## config.mk

```make
export PLATFORM = asap7
export DESIGN_NAME = multi_clk_divider_flat
export DESIGN_NICKNAME = d
export VERILOG_FILES = /design/src/rtl/multi_clk_divider_if.sv /design/src/rtl/multi_clk_divider.sv /design/src/flat_wrapper.sv
export SDC_FILE = /design/constraint.sdc
export NUM_CORES = 1
export LEC_CHECK = 0
export ABC_AREA = 1
export BUFFER_PORTS_ARGS = -buffer_cell BUFx2_ASAP7_75t_R
export CAP_MARGIN = 25
export CORE_AREA = 1 1 15.9 16.1
export CORNER = TC
export CTS_CLUSTER_DIAMETER = 40
export DETAILED_ROUTE_END_ITERATION = 16
export DIE_AREA = 0 0 16.9 17.1
export PLACE_DENSITY = 0.75
export SLEW_MARGIN = 15
export SYNTH_ARGS = -nofsm -noshare
export SYNTH_HDL_FRONTEND = slang
export SYNTH_SLANG_ARGS = --single-unit
export TNS_END_PERCENT = 1
```

## constraint.sdc

```tcl
# times in ps, capacitances in fF
create_clock -name clk -period 420 [get_ports clk]
set_input_delay 84 -clock clk [delete_from_list [all_inputs] [get_ports clk]]
set_output_delay 84 -clock clk [all_outputs]
set_load 0.5 [all_outputs]
```

## src/rtl/multi_clk_divider_if.sv

```systemverilog
// multi_clk_divider_if: control and output bundle for multi_clk_divider
//   en       per-channel count enable
//   wr_en    divisor write strobe; wr_ch selects the channel, wr_div is the new divisor
//   tick     one-cycle strobe at the end of each channel period
//   slow_clk 50 % square wave toggling on every tick
//   sync     (only with MULTI_CLK_DIV_SYNC_EN) phase-aligns every channel
interface multi_clk_divider_if #(
  parameter int NUM_CH = 2,
  parameter int CNT_W = 26
);
  localparam int WR_W = NUM_CH > 1 ? $clog2(NUM_CH) : 1;
  logic [NUM_CH-1:0] en;
  logic wr_en;
  logic [WR_W-1:0] wr_ch;
  logic [CNT_W-1:0] wr_div;
  logic [NUM_CH-1:0] tick;
  logic [NUM_CH-1:0] slow_clk;
`ifdef MULTI_CLK_DIV_SYNC_EN
  logic sync;
`endif
  modport master (
`ifdef MULTI_CLK_DIV_SYNC_EN
    output sync,
`endif
    output en, wr_en, wr_ch, wr_div,
    input tick, slow_clk
  );
  modport slave (
`ifdef MULTI_CLK_DIV_SYNC_EN
    input sync,
`endif
    input en, wr_en, wr_ch, wr_div,
    output tick, slow_clk
  );
endinterface

```

## src/rtl/multi_clk_divider.sv

```systemverilog
// multi_clk_divider: NUM_CH independent runtime-programmable clock dividers
//   clk, rst  system clock, synchronous active-high reset
//   bus       multi_clk_divider_if.slave: en, wr_en/wr_ch/wr_div in; tick, slow_clk out
//   Optional macro MULTI_CLK_DIV_SYNC_EN adds bus.sync to phase-align all channels.
module multi_clk_divider #(
  parameter int NUM_CH = 2,
  parameter int CNT_W = 26,
  parameter int DEFAULT_DIV = 50_000_000
) (
  input logic clk,
  input logic rst,
  multi_clk_divider_if.slave bus
);
  logic sync;
`ifdef MULTI_CLK_DIV_SYNC_EN
  assign sync = bus.sync;
`else
  assign sync = 1'b0;
`endif
  for (genvar g = 0; g < NUM_CH; g++) begin : g_ch
    logic [CNT_W-1:0] div, cnt;
    logic tick, slow, hit, run, tc;
    // an equality match on the channel index also rejects wr_ch >= NUM_CH
    assign hit = bus.wr_en && int'(bus.wr_ch) == g;
    assign run = bus.en[g] && div != '0;
    // div-1 is only looked at when div is non-zero, so it never wraps
    assign tc = run && cnt == div - CNT_W'(1);
    always_ff @(posedge clk)
      if (rst) begin
        div <= CNT_W'(DEFAULT_DIV);
        cnt <= '0;
        tick <= 1'b0;
        slow <= 1'b0;
      end else if (hit || sync) begin
        div <= hit ? bus.wr_div : div;
        cnt <= '0;
        tick <= 1'b0;
        slow <= sync ? 1'b0 : slow;
      end else begin
        cnt <= tc ? '0 : run ? cnt + CNT_W'(1) : cnt;
        tick <= tc;
        slow <= slow ^ tc;
      end
    assign bus.tick[g] = tick;
    assign bus.slow_clk[g] = slow;
  end
endmodule

```

## src/flat_wrapper.sv

```systemverilog
// flat-port wrapper written by rule: the top's interface ports become plain ports
module multi_clk_divider_flat 
#(
  parameter int NUM_CH = 2,
  parameter int CNT_W = 26,
  parameter int DEFAULT_DIV = 50_000_000
)
  (clk, rst, bus_en, bus_wr_en, bus_wr_ch, bus_wr_div, bus_tick, bus_slow_clk);
  multi_clk_divider_if #(.NUM_CH(NUM_CH), .CNT_W(CNT_W)) bus_i ();
  input logic clk;
  input logic rst;
  input wire logic [$bits(bus_i.en)-1:0] bus_en;
  input wire logic [$bits(bus_i.wr_en)-1:0] bus_wr_en;
  input wire logic [$bits(bus_i.wr_ch)-1:0] bus_wr_ch;
  input wire logic [$bits(bus_i.wr_div)-1:0] bus_wr_div;
  output wire logic [$bits(bus_i.tick)-1:0] bus_tick;
  output wire logic [$bits(bus_i.slow_clk)-1:0] bus_slow_clk;
  assign bus_i.en = bus_en;
  assign bus_i.wr_en = bus_wr_en;
  assign bus_i.wr_ch = bus_wr_ch;
  assign bus_i.wr_div = bus_wr_div;
  assign bus_tick = bus_i.tick;
  assign bus_slow_clk = bus_i.slow_clk;
  multi_clk_divider #(.NUM_CH(NUM_CH), .CNT_W(CNT_W), .DEFAULT_DIV(DEFAULT_DIV)) u_core (.clk(clk), .rst(rst), .bus(bus_i));
endmodule
```

## asap7_excerpts/config.mk

```make
# From asap7/config.mk (excerpt)
# A value set with ?= is a default, which the design's own settings replace.
export DONT_USE_CELLS          = *x1p*_ASAP7* *xp*_ASAP7*
export DONT_USE_CELLS          += SDF* ICG*
export MIN_ROUTING_LAYER       ?= M2
export MIN_CLK_ROUTING_LAYER   ?= M4
export MAX_ROUTING_LAYER       ?= M7
```

## asap7_excerpts/tech.lef

```lef
# From asap7/lef/asap7_tech_1x_201209.lef (excerpt)
LAYER M2
  TYPE ROUTING ;
  DIRECTION HORIZONTAL ;
  WIDTH 0.018 ;
  PITCH 0.045 0.036 ;
END M2
LAYER M3
  TYPE ROUTING ;
  DIRECTION VERTICAL ;
  PITCH 0.036 ;
  WIDTH 0.018 ;
END M3
LAYER M4
  TYPE ROUTING ;
  DIRECTION HORIZONTAL ;
  PITCH 0.048 ;
  WIDTH 0.024 ;
END M4
LAYER M5
  TYPE ROUTING ;
  DIRECTION VERTICAL ;
  PITCH 0.048 ;
  WIDTH 0.024 ;
END M5
LAYER M6
  TYPE ROUTING ;
  DIRECTION HORIZONTAL ;
  PITCH 0.064 ;
  WIDTH 0.032 ;
END M6
LAYER M7
  TYPE ROUTING ;
  DIRECTION VERTICAL ;
  PITCH 0.064 ;
  WIDTH 0.032 ;
  TYPE ROUTING ;
  DIRECTION VERTICAL ;
END M7
# From asap7/lef/asap7sc7p5t_28_R_1x_220121a.lef (excerpt)
SITE asap7sc7p5t
  CLASS CORE ;
  SIZE 0.054 BY 0.270 ;
END asap7sc7p5t
```

## asap7_excerpts/setRC.tcl

```tcl
# From asap7/setRC.tcl (excerpt)
# Resistance in kohm and capacitance in fF, per um of wire. Final timing uses extracted values instead.
set_layer_rc -layer M2 -resistance 4.62311E-02 -capacitance 1.84542E-01
set_layer_rc -layer M3 -resistance 3.63251E-02 -capacitance 1.53955E-01
set_layer_rc -layer M4 -resistance 2.03083E-02 -capacitance 1.89434E-01
set_layer_rc -layer M5 -resistance 1.93005E-02 -capacitance 1.71593E-01
set_layer_rc -layer M6 -resistance 1.18619E-02 -capacitance 1.76146E-01
set_layer_rc -layer M7 -resistance 1.25311E-02 -capacitance 1.47030E-01
set_wire_rc -signal -resistance 3.23151E-02 -capacitance 1.73323E-01
set_wire_rc -clock -resistance 5.13971E-02 -capacitance 1.44549E-01
```

## asap7_excerpts/cells.lib

```liberty
/* An excerpt, not the whole library; the values are those that the flow read. It holds, for a
   selection of cell families, the type with the most total area after synthesis of the first run.
   It also covers part of the worst setup path after layout of the first run. Some of that path's
   arcs have their delay table, with only the index points near the path's slews and loads. Units
   and nominal conditions, the same in each file, are given once. Other cells, attributes and tables
   are omitted. */
/* asap7/lib/NLDM/asap7sc7p5t_AO_RVT_TT_nldm_211120.lib.gz */
library (asap7sc7p5t_AO_RVT_TT_nldm_211120) {
  delay_model : table_lookup;
  capacitive_load_unit (1,ff);
  leakage_power_unit : "1pW";
  time_unit : "1ps";
  voltage_unit : "1V";
  input_threshold_pct_fall : 50;
  input_threshold_pct_rise : 50;
  nom_temperature : 25;
  nom_voltage : 0.7;
  output_threshold_pct_fall : 50;
  output_threshold_pct_rise : 50;
  slew_lower_threshold_pct_fall : 10;
  slew_lower_threshold_pct_rise : 10;
  slew_upper_threshold_pct_fall : 90;
  slew_upper_threshold_pct_rise : 90;
  operating_conditions (PVT_0P7V_25C) {
    process : 1;
    temperature : 25;
    voltage : 0.7;
  }
  lu_table_template (delay_template_7x7_x1) {
    variable_1 : input_net_transition;
    variable_2 : total_output_net_capacitance;
  }
  cell (AOI21x1_ASAP7_75t_R) {
    area : 0.11664;
    pin (Y) {
      direction : output;
      function : "(!A1 * !B) + (!A2 * !B)";
      max_capacitance : 23.04;
      timing () {
        related_pin : "A2";
        timing_sense : negative_unate;
        timing_type : combinational;
        cell_rise (delay_template_7x7_x1) {
          index_1 ("5, 10, 20");
          index_2 ("0.72, 1.44, 2.88, 5.76");
          values ( \
            "10.2534, 13.0825, 18.6841, 29.846", \
            "11.6247, 14.4887, 20.0967, 31.2791", \
            "14.1163, 17.1697, 22.8172, 33.9947" \
          );
        }
      }
    }
    pin (A1) {
      direction : input;
      capacitance : 1.11252;
      rise_capacitance : 1.09883;
      fall_capacitance : 1.11252;
    }
    pin (A2) {
      direction : input;
      capacitance : 0.963289;
      rise_capacitance : 0.963289;
      fall_capacitance : 0.962465;
    }
    pin (B) {
      direction : input;
      capacitance : 1.13437;
      rise_capacitance : 1.13437;
      fall_capacitance : 1.1324;
    }
  }
}
/* asap7/lib/NLDM/asap7sc7p5t_INVBUF_RVT_TT_nldm_220122.lib.gz */
library (asap7sc7p5t_INVBUF_RVT_TT_nldm_211120) {
  lu_table_template (delay_template_7x7_x1) {
    variable_1 : input_net_transition;
    variable_2 : total_output_net_capacitance;
  }
  cell (BUFx3_ASAP7_75t_R) {
    area : 0.08748;
    pin (Y) {
      direction : output;
      function : "A";
      max_capacitance : 92.16;
      timing () {
        related_pin : "A";
        timing_sense : positive_unate;
        timing_type : combinational;
        cell_rise (delay_template_7x7_x1) {
          index_1 ("20, 40");
          index_2 ("1.44, 2.88");
          values ( \
            "20.3993, 22.7706", \
            "25.6271, 28.069" \
          );
        }
      }
    }
    pin (A) {
      direction : input;
      capacitance : 0.62959;
      rise_capacitance : 0.62959;
      fall_capacitance : 0.629566;
    }
  }
  cell (INVx1_ASAP7_75t_R) {
    area : 0.04374;
    pin (Y) {
      direction : output;
      function : "!A";
      max_capacitance : 46.08;
      timing () {
        related_pin : "A";
        timing_sense : negative_unate;
        timing_type : combinational;
        cell_fall (delay_template_7x7_x1) {
          index_1 ("20, 40, 80");
          index_2 ("0.72, 1.44, 2.88");
          values ( \
            "10.1061, 13.3743, 18.4017", \
            "13.269, 17.8226, 24.5832", \
            "17.3575, 23.7179, 33.1966" \
          );
        }
      }
    }
    pin (A) {
      direction : input;
      capacitance : 0.619928;
      rise_capacitance : 0.619928;
      fall_capacitance : 0.619647;
    }
  }
}
/* asap7/lib/NLDM/asap7sc7p5t_SEQ_RVT_TT_nldm_220123.lib */
library (asap7sc7p5t_SEQ_RVT_TT_nldm_220123) {
  lu_table_template (delay_template_7x7) {
    variable_1 : input_net_transition;
    variable_2 : total_output_net_capacitance;
  }
  cell (DFFHQNx1_ASAP7_75t_R) {
    area : 0.2916;
    leakage_power () {
      value : 229.737;
    }
    pin (QN) {
      direction : output;
      function : "IQN";
      max_capacitance : 46.08;
      timing () {
        related_pin : "CLK";
        timing_sense : non_unate;
        timing_type : rising_edge;
        cell_fall (delay_template_7x7) {
          index_1 ("20, 40");
          index_2 ("1.44, 2.88");
          values ( \
            "55.6394, 63.9543", \
            "61.2689, 69.5821" \
          );
        }
      }
    }
    pin (CLK) {
      direction : input;
      capacitance : 0.474736;
      rise_capacitance : 0.474467;
      fall_capacitance : 0.474736;
    }
    pin (D) {
      direction : input;
      capacitance : 0.558822;
      rise_capacitance : 0.558822;
      fall_capacitance : 0.555706;
    }
    ff (IQN,IQNN) {
      clocked_on : "CLK";
      next_state : "!D";
    }
  }
}
/* asap7/lib/NLDM/asap7sc7p5t_SIMPLE_RVT_TT_nldm_211120.lib.gz */
library (asap7sc7p5t_SIMPLE_RVT_TT_nldm_211120) {
  lu_table_template (delay_template_7x7_x1) {
    variable_1 : input_net_transition;
    variable_2 : total_output_net_capacitance;
  }
  cell (NAND2x1_ASAP7_75t_R) {
    area : 0.08748;
    pin (Y) {
      direction : output;
      function : "(!A) + (!B)";
      max_capacitance : 46.08;
      timing () {
        related_pin : "A";
        timing_sense : negative_unate;
        timing_type : combinational;
        cell_rise (delay_template_7x7_x1) {
          index_1 ("20, 40, 80");
          index_2 ("1.44, 2.88");
          values ( \
            "18.7545, 24.5881", \
            "25.3203, 32.1452", \
            "34.8475, 43.9521" \
          );
        }
      }
    }
    pin (A) {
      direction : input;
      capacitance : 0.990183;
      rise_capacitance : 0.990183;
      fall_capacitance : 0.953971;
    }
    pin (B) {
      direction : input;
      capacitance : 0.990331;
      rise_capacitance : 0.988843;
      fall_capacitance : 0.990331;
    }
  }
  cell (NOR2x1_ASAP7_75t_R) {
    area : 0.08748;
    leakage_power () {
      value : 82.0628;
    }
    pin (Y) {
      direction : output;
      function : "(!A * !B)";
      max_capacitance : 46.08;
      timing () {
        related_pin : "A";
        timing_sense : negative_unate;
        timing_type : combinational;
        cell_fall (delay_template_7x7_x1) {
          index_1 ("5, 10");
          index_2 ("0.72, 1.44");
          values ( \
            "8.83461, 11.2902", \
            "10.4794, 12.9493" \
          );
        }
      }
    }
    pin (A) {
      direction : input;
      capacitance : 1.00136;
      rise_capacitance : 0.963743;
      fall_capacitance : 1.00136;
    }
    pin (B) {
      direction : input;
      capacitance : 1.01718;
      rise_capacitance : 1.01718;
      fall_capacitance : 1.01471;
    }
  }
  cell (XOR2x2_ASAP7_75t_R) {
    area : 0.16038;
    leakage_power () {
      value : 239.295;
    }
    pin (Y) {
      direction : output;
      function : "(A * !B) + (!A * B)";
      max_capacitance : 92.16;
    }
    pin (A) {
      direction : input;
      capacitance : 0.920837;
      rise_capacitance : 0.839147;
      fall_capacitance : 0.920837;
    }
    pin (B) {
      direction : input;
      capacitance : 0.972031;
      rise_capacitance : 0.972031;
      fall_capacitance : 0.964337;
    }
  }
}
```

* Cells and area after synthesis of the first run, for the excerpt's cell types
Cells by type:
- DFFHQNx1 | count 108, area 31.493 µm²
- XOR2x2 | count 81, area 12.991 µm²
- NOR2x1 | count 139, area 12.160 µm²
- NAND2x1 | count 128, area 11.197 µm²
- INVx1 | count 127, area 5.555 µm²
- AOI21x1 | count 36, area 4.199 µm²
- BUFx3 | count 3, area 0.262 µm²
- types not in the excerpt (26) | count 406, area 45.329 µm²
- all cells | count 1028, area 123.186 µm²

* Slew, load and delay along the final worst setup path of the first run
Loads are pin plus wire capacitance. Wire resistance can move a delay away from a plain table lookup.
Start of the path: path kind register -> register, launch clock arrival 68.1 ps
Arc by arc:
- DFFHQNx1 | arc CLK->QN, transitions rise->fall, wire delay to the input 0.0 ps, input slew 31.5 ps, fanout 3, output load 2.83 fF, cell delay 66.8 ps, output arrival 134.9 ps
- NAND2x1 | arc A->Y, transitions fall->rise, wire delay to the input 0.2 ps, input slew 35.0 ps, fanout 2, output load 2.78 fF, cell delay 29.8 ps, output arrival 164.9 ps
- BUFx3 | arc A->Y, transitions rise->rise, wire delay to the input 0.1 ps, input slew 35.2 ps, fanout 1, output load 1.21 fF, cell delay 24.0 ps, output arrival 188.9 ps
- NOR2x1 | arc A->Y, transitions rise->fall, wire delay to the input 0.2 ps, input slew 9.0 ps, fanout 1, output load 1.30 fF, cell delay 12.1 ps, output arrival 201.2 ps
- NAND2x1 | arc B->Y, transitions fall->rise, wire delay to the input 0.2 ps, input slew 17.2 ps, fanout 1, output load 2.14 fF, cell delay 18.6 ps, output arrival 219.9 ps
- NOR2x2 | arc B->Y, transitions rise->fall, wire delay to the input 0.2 ps, input slew 28.6 ps, fanout 7, output load 7.75 fF, cell delay 25.3 ps, output arrival 245.4 ps
- AND2x2 | arc A->Y, transitions fall->fall, wire delay to the input 1.6 ps, input slew 37.0 ps, fanout 1, output load 1.03 fF, cell delay 30.1 ps, output arrival 277.2 ps
- AOI21x1 | arc A2->Y, transitions fall->rise, wire delay to the input 0.1 ps, input slew 9.3 ps, fanout 2, output load 1.79 fF, cell delay 15.6 ps, output arrival 292.9 ps
- INVx1 | arc A->Y, transitions rise->fall, wire delay to the input 0.1 ps, input slew 27.9 ps, fanout 1, output load 1.47 fF, cell delay 15.2 ps, output arrival 308.1 ps
- NAND3x1 | arc C->Y, transitions fall->rise, wire delay to the input 0.2 ps, input slew 16.8 ps, fanout 1, output load 1.31 fF, cell delay 20.9 ps, output arrival 329.3 ps
- NOR3x1 | arc C->Y, transitions rise->fall, wire delay to the input 0.1 ps, input slew 24.6 ps, fanout 1, output load 2.86 fF, cell delay 25.8 ps, output arrival 355.2 ps
- NAND3x2 | arc B->Y, transitions fall->rise, wire delay to the input 0.5 ps, input slew 31.3 ps, fanout 2, output load 2.86 fF, cell delay 24.6 ps, output arrival 380.3 ps
- NAND2x2 | arc B->Y, transitions rise->fall, wire delay to the input 0.4 ps, input slew 28.4 ps, fanout 1, output load 2.39 fF, cell delay 13.7 ps, output arrival 394.3 ps
- BUFx12f | arc A->Y, transitions fall->fall, wire delay to the input 0.2 ps, input slew 16.3 ps, fanout 26, output load 52.50 fF, cell delay 25.6 ps, output arrival 420.1 ps
- NOR2x1 | arc B->Y, transitions fall->rise, wire delay to the input 27.5 ps, input slew 92.3 ps, fanout 1, output load 0.67 fF, cell delay 20.2 ps, output arrival 467.9 ps
At the end point: arrival time 467.9 ps, required time 475.4 ps, setup slack 7.5 ps

==> summary.md, run 1 <==
| Metric | Value |
|---|---|
| Hold Vio Cnt, Final | 0 |
| Switch Pwr | 214.9 uW |
| Post-DP HPWL | 1.820 mm |
| Placed cell area | 128.7 um2 |
| WP data required | 475 ps |
| Starting Density | 0.5586 |
| Worst-Skew Late Latency | 70 ps |
| Worst slew margin | 0.4305 |
| Drt wl/cell | 1.892 um |
| Startpoint Class | register |
| Final worst-path cycle share | 0.9822 |
| Die Area | 289.0 um2 |
| Hold Path Depth | 2 |
| Final hold slack | 32.80 ps |
| DR pass1 iterations | 4 |
| Worst r2r dst | u_core.g_ch[1].cnt[3] |
| Final Setup Violations | 0 |
| Post-synth ARST share | 0 |
| CP Capture Type | register |
| Die W | 16.90 um |
| CP Data Arrival Time | 468 ps |
| Clock Path Buffers | 2 |
| Hold wc startpoint | bus_wr_div[3] |
| Yosys warnings | 1 |
| Sequential-to-total area share from yosys stat | 0.2557 |
| Post-route cell area | 133.2 um2 |
| Final WS setup | 7.487 ps |
| Synth area leaders | DFFHQNx1 (26%), XOR2x2 (11%), NOR2x1 (9.9%), NAND2x1 (9.1%), INVx1 (4.5%) |
| Grt ovf | 0 |
| Row count | 55 |
| Clk pwr share | 0.301 |
| Vias in the first global route | 7,444 |
| WHS Endpoint | u_core.g_ch[0].div[3] |
| IR drop worst, VDD | 0.002404 V |
| Synth Net Count | 1,060 |
| Power per cell area | 5351 mW/mm2 |
| HP Class | input port to register |
| Diode count | 0 |
| Buffers added on ports | 35 |
| Internal power | 497.9 uW |
| First DRT Iteration DRCs | 133 |
| Root Buffer | BUFx4 |
| P_leak | 0.1171 uW |
| Status | completed |
| DP Worst Slack | 1.280 ps |
| Htree depth | 3 |
| Final min period | 412.5 ps |
| Via count | 8,205 |
| Syn Area/Cell | 0.1198 um2 |
| Reg power frac | 0.458 |
| Area of the mapped netlist | 123.2 um2 |
| R2r setup slk | 7 ps |
| Fmax | 2424 MHz |
| Synthesis-stage register bit count | 108 |
| Setup CP Type | register to register |
| Worst-path clk slew | 33 ps |
| Chip Height | 17.10 um |
| Final Slew Violations | 0 |
| DRC viols | 0 |
| Slew @ Worst Pin | 182.3 ps |
| Worst R2R Start | u_core.g_ch[1].div[7] |
| I/O pin cnt | 36 |
| Largest net degree at the start of global routing | 32 |
| Clk sink count | 108 |
| Max-cap violation count | 0 |
| Mapped Cells | 1,028 |
| Top cell type's share of synthesized area | 0.2557 |
| Fillcell total | 1,180 |
| Crit path max fanout | 26 |
| First-pass GRT wire length | 3.637 mm |
| Post-route ant nets | 0 |
| GRT Util Overall | 0.09642 |
| Proportion of layout cells with a drive suffix above 1 | 0.3242 |
| Biggest area consumer among synthesized cells | DFFHQNx1 |
| Skew final | 5.424 ps |
| CTS Buf Count | 9 |
| GP Congestion | 0.5977 |
| Main synth FF type | DFFHQNx1 |
| Final nets | 1,119 |
| Core Region | 220.5 um2 |
| Comb power frac | 0.241 |
| CTS tree | built |
| Yosys cell types | 33 |
| FF-to-FF path depth | 14 |
| Vias/cell | 6.826 |
| Net Sw Frac | 0.3014 |
| Routed wire length | 2.274 mm |
| Layout area overhead | 8.167% |
[power groups by stage]
| stage | logic [uW] | clock network (uW) | registers (uW) |
|---|---|---|---|
| floorplan | 141 | 0 | 339 |
| global placement | 164 | 0 | 340 |
| detailed placement | 165 | 0 | 340 |
| CTS | 166 | 215 | 327 |
| global route | 180 | 224 | 327 |
| finish | 172 | 215 | 326 |
[layout make-up]
class                   count  area (um2)  share of cell area
multi-input cells         750       82.76              0.6211
flip-flops and latches    108       31.49              0.2363
repair buffers             88       7.480             0.05613
inverters                 130       5.730             0.04300
well taps                 110       3.208             0.02407
clock buffers              14       2.187             0.01641
clock inverters             2      0.3937            0.002954
[layer usage]
layer | GRT usage | wire [um]
M2 | 0.2574 | 991
M3 | 0.1759 | 1042
M4 | 0.02210 | 210
M5 | 0.01682 | 29
M6 | 0 | 0
M7 | 0 | 0
[critical path: stages, from the launching register on]
cell and delay, ps:
DFFHQNx1 67, NAND2x1 30, BUFx3 24, NOR2x1 12, NAND2x1 19, NOR2x2 25, AND2x2 30, AOI21x1 16
INVx1 15, NAND3x1 21, NOR3x1 26, NAND3x2 25, NAND2x2 14, BUFx12f 26, NOR2x1 20
[through the flow]
stage	power, uW	utilization	cells	setup TNS (ps)
detailed placement	504.3	0.5837	1169	0
global route	731.5	0.6042	1202	-1.037
global placement	503.6	0.5837	1169	0
CTS	707.0	0.5962	1187	0
finish	713.0	0.6042	1202	0
floorplan	480.0	-	1028	0
[logic make-up (layout without fill, tap and decap cells)]
| kind of cell | Yosys count | after routing | share of synthesized area |
|---|---|---|---|
| compound gates | 194 | 194 | 0.1640 |
| xor+xnor | 106 | 106 | 0.1381 |
| buf+inv | 170 | 234 | 0.07539 |
| flops | 108 | 108 | 0.2557 |
| simple gates | 450 | 450 | 0.3668 |
[registers in the layout (all words and copies together) (netlist names)]
name              flops
u_core.g_ch.div      52
u_core.g_ch.tick      2
u_core.g_ch.slow      2
u_core.g_ch.cnt      52
[cell usage in the layout (no fill, tap or decap), drive strengths merged]
cell / Yosys / final
CKINVDC: 0 / 1
BUF: 40 / 102
OR4: 4 / 4
AOI21: 36 / 36
XNOR2: 24 / 24
OAI21: 30 / 30
NOR2: 163 / 163
OA21: 51 / 51
XOR2: 82 / 82
AND5: 3 / 3
AOI211: 2 / 2
AND4: 8 / 8
AO21: 63 / 63
OA211: 10 / 10
OR5: 1 / 1
AO22: 1 / 1
AND3: 36 / 36
DFFHQN: 108 / 108
OR3: 11 / 11
OAI22: 1 / 1
AND2: 35 / 35
NAND3: 30 / 30
INV: 130 / 131
NAND2: 139 / 139
OR2: 4 / 4
NOR3: 16 / 16
[worst max path at each step]
stage | start | to | slack [ps] | cells past startpoint
floorplan | u_core.g_ch[0].div[1] | u_core.g_ch[0].cnt[16] | 16 | 13
global placement | u_core.g_ch[1].div[6] | u_core.g_ch[1].cnt[2] | 11 | 14
detailed placement | u_core.g_ch[1].div[6] | u_core.g_ch[1].cnt[3] | 1 | 14
CTS | u_core.g_ch[1].div[0] | u_core.g_ch[1].cnt[3] | 4 | 13
global route | u_core.g_ch[1].div[0] | u_core.g_ch[1].cnt[3] | -0.9 | 14
finish | u_core.g_ch[1].div[7] | u_core.g_ch[1].cnt[3] | 7 | 14
[what timing repair did]
action                     4_1_cts  5_1_grt
setup endpoints to repair        5       51
pin swaps                        1       10
setup buffers                    2       15
hold buffers                     0        0
gates resized for setup          0        7
hold endpoints to repair         0        0
[cells in the mapped netlist (30+ instances only)]
master    number
DFFHQNx1     108
BUFx2         32
AO21x1        63
XOR2x2        81
OAI21x1       30
INVx1        127
OA21x2        51
NAND2x1      128
AOI21x1       36
AND3x1        36
NOR2x1       139
AND2x2        35
(Power assumes the default switching activity.)
==> run 2, diff against run 1 <==
--- a/config.mk
+++ b/config.mk
@@ -14,4 +14,5 @@
 export DETAILED_ROUTE_END_ITERATION = 16
 export DIE_AREA = 0 0 16.9 17.1
+export GPL_TIMING_DRIVEN = 0
 export PLACE_DENSITY = 0.75
 export SLEW_MARGIN = 15
==> constraint.sdc (replaced) <==
# times in ps, capacitances in fF
create_clock -name clk -period 420 [get_ports clk]
set_input_delay 105 -clock clk [delete_from_list [all_inputs] [get_ports clk]]
set_output_delay 105 -clock clk [all_outputs]
set_load 0.5 [all_outputs]
==> run 2 against run 1 <==
Net effect: global-route usage is essentially flat; total power shrank 5.4%; utilization grew 0.65 points; worst setup slack lost 6.3 ps; via count grew 1.5%; sequential share of layout area shrank 0.24 points; die area is the same; design area grew 1.1%; maximum frequency shrank 1.5%; flip-flop and latch count is the same; largest cell class unchanged.
==> summary.md, run 2 (synthesis results as in run 1) <==
| Metric | Value |
|---|---|
| Final Setup Violations | 0 |
| Worst-Skew Late Latency | 72 ps |
| Proportion of layout cells with a drive suffix above 1 | 0.3393 |
| Final nets | 1,141 |
| FF+latch area | 31.51 um2 |
| Clk sink count | 108 |
| P_leak | 0.1189 uW |
| Htree depth | 3 |
| Biggest regs | u_core.g_ch.cnt: 52 flops, u_core.g_ch.div: 52 flops |
| Internal power | 446.6 uW |
| Hold wc startpoint | bus_wr_div[3] |
| Post-route ant nets | 0 |
| Worst R2R Start | u_core.g_ch[1].div[0] |
| Root Buffer | BUFx4 |
| Starting Density | 0.5586 |
| Largest net degree at the start of global routing | 21 |
| Worst-path clk slew | 36 ps |
| Most frequent cells in the layout | NOR2x1 (135), INVx1 (127), NAND2x1 (126) |
| CP Capture Type | register |
| Final hold slack | 52.29 ps |
| Vias/cell | 6.804 |
| Post-DP HPWL | 1.864 mm |
| Multi-input gate area | 82.77 um2 |
| CP max stage delay | 58 ps |
| FF-to-FF path depth | 14 |
| CTS Buf Count | 9 |
| Clock Path Buffers | 2 |
| IR drop worst, VDD | 0.002146 V |
| Non-filler cells, final | 1,224 |
| I/O pin cnt | 36 |
| Routed wire length | 2.287 mm |
| CTS tree | built |
| DRC viols | 0 |
| Most common cell after layout, fill and taps aside | NOR2x1 |
| Switch Pwr | 227.8 uW |
| Crit path top cell by count | NAND2x2 |
| Final core occ | 0.6108 |
| Fmax | 2388 MHz |
| Die Area | 289.0 um2 |
| R2r setup slk | 1 ps |
| Placed Cells | 1,173 |
| Net Sw Frac | 0.3377 |
| Routed wl M3 | 1.007 mm |
| Chip Height | 17.10 um |
| Placed cell area | 128.9 um2 |
| GRT Util Overall | 0.09641 |
| M2 wire length | 1.034 mm |
| Grt ovf | 0 |
| Final worst-path cycle share | 0.9973 |
| Startpoint Class | register |
| Final min period | 418.8 ps |
| Setup CP Type | register to register |
| Max-cap violation count | 0 |
| Row count | 55 |
| Slew @ Worst Pin | 107.6 ps |
| Core Region | 220.5 um2 |
| Worst slew margin | 0.6638 |
| Post-route cell area | 134.7 um2 |
| GP Congestion | 0.6024 |
| First DRT Iteration DRCs | 159 |
| Clk pwr share | 0.256 |
| Hold Vio Cnt, Final | 0 |
| HP Class | input port to register |
| Worst setup endpoint | u_core.g_ch[1].cnt[13] |
| CP Data Arrival Time | 477 ps |
| Skew final | 6.380 ps |
| Fillcell total | 1,201 |
| Buffers added on ports | 35 |
| Drt wl/cell | 1.868 um |
| DR pass1 iterations | 4 |
| Final Slew Violations | 0 |
| Worst r2r dst | u_core.g_ch[1].cnt[13] |
| Diode count | 0 |
| Critical-path cell list | BUFx6f, NAND2x2, NOR2x2, NAND2x2, BUFx3, XOR2x2, XOR2x2, NOR2x1, NAND3x1, NOR3x1, NAND3x2, NAND2x2, BUFx6f, NOR2x2 |
| RSZ-0062 raised after global routing | yes |
| Critical path's slowest cell | DFFHQNx1 |
| CP startpoint | u_core.g_ch[1].div[0] |
| Power per cell area | 5007 mW/mm2 |
| Layout area overhead | 9.339% |
| Reg power frac | 0.485 |
| Status | completed |
| First-pass GRT wire length | 3.601 mm |
| WP data required | 478 ps |
| Crit path max fanout | 8 |
| M4 wire len | 215 um |
| Vias in the first global route | 7,433 |
| Via count | 8,328 |
| Die W | 16.90 um |
| Comb power frac | 0.259 |
-- run 2: cell types whose count changed in the layout (fill, tap and decap cells not counted), sizes merged --
cell | previous run | this run
BUF | 102 | 119
INV | 131 | 136
-- run 2: worst min path at each step --
stage                     depth (start not counted)               endpoint
final                                             2  u_core.g_ch[0].div[3]
after floorplan                                   2    u_core.g_ch[0].slow
after CTS                                         2  u_core.g_ch[0].div[3]
after global routing                              2  u_core.g_ch[0].div[3]
after global placement                            2    u_core.g_ch[0].slow
after detailed placement                          2  u_core.g_ch[0].cnt[8]
-- run 2: metrics by stage --
step	worst slack, ps	total power (uW)	setup TNS (ps)
CTS	-3.256	667.3	-38.03
detailed placement	-26.64	501.9	-970.1
finish	1.152	674.5	0
floorplan	15.86	480.0	0
global placement	-21.88	501.1	-777.1
global route	-14.06	693.9	-291.7
-- run 2: what timing repair did --
action / 4_1_cts / 5_1_grt
setup endpoints to repair: 49 / 44
hold buffers: 0 / 0
resized for setup: 3 / 17
gates cloned: 0 / 2
pin swaps: 14 / 15
setup buffers: 8 / 25
-- run 2: worst max-delay path: cells and delay by family, from the launching register on --
kind / cells / cell delay [ps]
xor gates and xnor gates: 2 / 66
and+or+nand+nor: 9 / 187
buffers and inverters: 3 / 84
DFF: 1 / 58
-- run 2: layout make-up --
cell class | instances | share of cell area
Timing Repair Buffer | 70 | 0.04297
Tap cell | 110 | 0.02381
Sequential cell | 108 | 0.2339
Buffer | 40 | 0.02750
Clock buffer | 9 | 0.006820
Multi-Input combinational cell | 750 | 0.6145
Clock inverter | 7 | 0.007794
Inverter | 130 | 0.04265
-- run 2: layer usage --
metal / up-vias / GRT usage / part of all wire
M7: - / 0 / 0
M6: 0 / 0 / 0
M5: 0 / 0.01957 / 0.013
M4: 25 / 0.01869 / 0.094
M3: 373 / 0.1665 / 0.44
M2: 4517 / 0.2693 / 0.45
M1: 3413 / - / -
-- run 2: power by group through the flow --
stage	clock network (uW)	registers (uW)	logic, uW
2_1_floorplan	0	339	141
3_3_place_gp	0	341	160
3_5_place_dp	0	341	161
4_1_cts	174	328	165
5_1_grt	184	328	182
6_report	173	327	174
==> run 3, diff against run 2 <==
ABC_AREA = unset   (was 1)
CORE_AREA = 1 1 15.1 15.3   (was 1 1 15.9 16.1)
DIE_AREA = 0 0 16.1 16.3   (was 0 0 16.9 17.1)
==> run 3 against run 2 <==
Net effect: register-to-register slack improved by 5 ps; total power down 7.5%; critical endpoint is now u_core.g_ch[1].cnt[24]; via count is 2.9% lower; largest cell class unchanged.
==> summary.md, run 3 <==
| Metric | Value |
|---|---|
| Core Region | 197.1 um2 |
| Worst R2R Start | u_core.g_ch[1].div[3] |
| P_leak | 0.1112 uW |
| CTS tree | built |
| Grt ovf | 0 |
| Yosys warnings | 1 |
| Biggest regs | u_core.g_ch.cnt: 52 flops, u_core.g_ch.div: 52 flops |
| Syn Area/Cell | 0.1284 um2 |
| Max-cap violation count | 0 |
| Worst-path clk slew | 32 ps |
| Starting Density | 0.5537 |
| Skew final | 5.873 ps |
| Htree depth | 3 |
| Fmax | 2419 MHz |
| Final worst-path cycle share | 0.9844 |
| First-pass GRT wire length | 3.570 mm |
| Crit path max fanout | 10 |
| Biggest area consumer among synthesized cells | DFFHQNx1 |
| Root Buffer | BUFx4 |
| Layout area overhead | 8.776% |
| Routed wl M3 | 995 um |
| CP Capture Type | register |
| Power per cell area | 5255 mW/mm2 |
| CP startpoint | u_core.g_ch[1].div[3] |
| R2r setup slk | 7 ps |
| Row count | 52 |
| I/O pin cnt | 36 |
| Yosys cell types | 39 |
| Final Slew Violations | 0 |
| Die W | 16.10 um |
| Final Setup Violations | 0 |
| Hold Vio Cnt, Final | 0 |
| Clock Path Buffers | 2 |
| Vias/cell | 7.884 |
| Final hold slack | 65.42 ps |
| Most frequent cells in the layout | DFFHQNx1 (101), NAND2x1 (90), BUFx2 (71) |
| Post-synth ARST share | 0 |
| Worst-Skew Late Latency | 69 ps |
| Proportion of layout cells with a drive suffix above 1 | 0.3937 |
| Via count | 8,089 |
| Top cell type's share of synthesized area | 0.2885 |
| Vias in the first global route | 7,161 |
| Final WS setup | 6.539 ps |
| CTS Buf Count | 9 |
| DP Worst Slack | -15.90 ps |
| Total power | 623.9 uW |
| Status | completed |
| Buffers added on ports | 33 |
| Synth area leaders | DFFHQNx1 (29%), XNOR2x2 (8.4%), NAND2x1 (7.2%), XOR2x2 (4.8%), AO21x1 (4.2%) |
| Final min period | 413.5 ps |
| Synthesis-stage register bit count | 108 |
| Main synth FF type | DFFHQNx1 |
| IR drop worst, VDD | 0.001651 V |
| Diode count | 0 |
| Clk sink count | 108 |
| Final nets | 949 |
| Post-DP HPWL | 1.750 mm |
| GP Congestion | 0.5781 |
| Area of the mapped netlist | 109.1 um2 |
| GRT Util Overall | 0.1047 |
| HP Class | input port to register |
| Startpoint Class | register |
| Chip Height | 16.30 um |
| Mapped Cells | 850 |
| DRC viols | 0 |
| First DRT Iteration DRCs | 185 |
| Hold wc startpoint | bus_wr_div[1] |
| Routed wire length | 2.259 mm |
| Most frequent cells after synthesis | DFFHQNx1 (108), NAND2x1 (90), XNOR2x2 (57), AO21x1 (52), AND3x1 (50) |
| Die Area | 262.4 um2 |
| Setup CP Type | register to register |
| Most common cell after layout, fill and taps aside | DFFHQNx1 |
| DR pass1 iterations | 3 |
| Worst slew margin | 0.7673 |
| Sequential-to-total area share from yosys stat | 0.2885 |
| Largest net degree at the start of global routing | 18 |
| Fillcell total | 1,124 |
| Drt wl/cell | 2.202 um |
| M2 wire length | 988 um |
| WP data required | 485 ps |
| Synth Net Count | 882 |
| M4 wire len | 246 um |
| CP Data Arrival Time | 479 ps |
| Count leader, synth | DFFHQNx1 |
| Post-route ant nets | 0 |
| Final core occ | 0.6023 |
| Slew @ Worst Pin | 74.46 ps |
run 3: changes by cell type after synthesis, sizes merged, moves of 21 or more:
cell   before  now
AND4        8   53
XOR2       82   33
OR4         4   28
BUF        40   63
OR2         4   42
NAND2     139   90
NOR2      163   15
XNOR2      24   58
AOI21      36    9
OA211      10   31
INV       130   44
OA21       51    4
OR3        11   42
run 3: area by class of cell:
class,instances,area [um2],area share
repair buffers,56,4.476,0.03770
inverters,44,1.925,0.01621
plain buffers,63,5.570,0.04691
clock buffers,12,1.356,0.01142
flip-flops and latches,108,31.59,0.2661
clock inverters,4,0.3645,0.003070
well taps,104,3.033,0.02554
multi-input cells,635,70.41,0.5930
run 3: repair_timing:
action	CTS	global route
gates resized for setup	3	11
hold endpoints to repair	0	0
setup buffers	10	13
setup endpoints to repair	23	41
gates cloned	0	0
hold buffers	0	0
pin swaps	0	4
run 3: worst max-delay path, cell delays in order, from the launching register on:
cell      delay (ps)
DFFHQNx1          55
BUFx3             27
AND3x1            27
BUFx3             25
AND4x2            43
BUFx6f            20
NAND2x1            8
OA22x2            32
OR5x1             48
OR5x1             52
BUFx6f            25
BUFx6f            22
AND4x2            20
run 3: kinds of logic (layout without fill, tap and decap cells):
logic type             count (synthesis)  count (layout)  synth area share
flip-flops                           108             108            0.2885
XOR/XNOR                              91              91            0.1338
AO/OA/AOI/OAI                        141             141            0.1504
AND/OR/NAND/NOR                      403             403            0.3605
buffers and inverters                107             179           0.06666
run 3: where the power goes:
group          leakage, uW  internal (uW)  switching (uW)
Combinational       0.0850           66.2            66.9
Sequential          0.0241            313            9.50
Clock              0.00209           62.8             106
Total                0.111            442             182
run 3: final timing paths:
check	depth (start not counted)	endpoint
worst max-delay path	12	u_core.g_ch[1].cnt[24]
worst min-delay path	2	u_core.g_ch[1].div[1]
worst max register to register	12	u_core.g_ch[1].cnt[24]
worst min register to register	2	u_core.g_ch[0].cnt[20]
run 3: metal layers:
layer,vias to the layer above,GRT usage,part of all wire
M7,-,0,0
M6,0,0,0
M5,0,0.01987,0.012
M4,22,0.01630,0.11
M3,465,0.1884,0.44
M2,4434,0.2866,0.44
M1,3168,-,-
run 3: through the flow:
step,cells,cell area (um2),TNS [ps]
2_1_floorplan,850,109.1,0
3_3_place_gp,987,114.6,-239.2
3_5_place_dp,987,114.6,-212.1
4_1_cts,1013,117.2,0
5_1_grt,1026,118.7,-1.883
6_report,1026,118.7,0
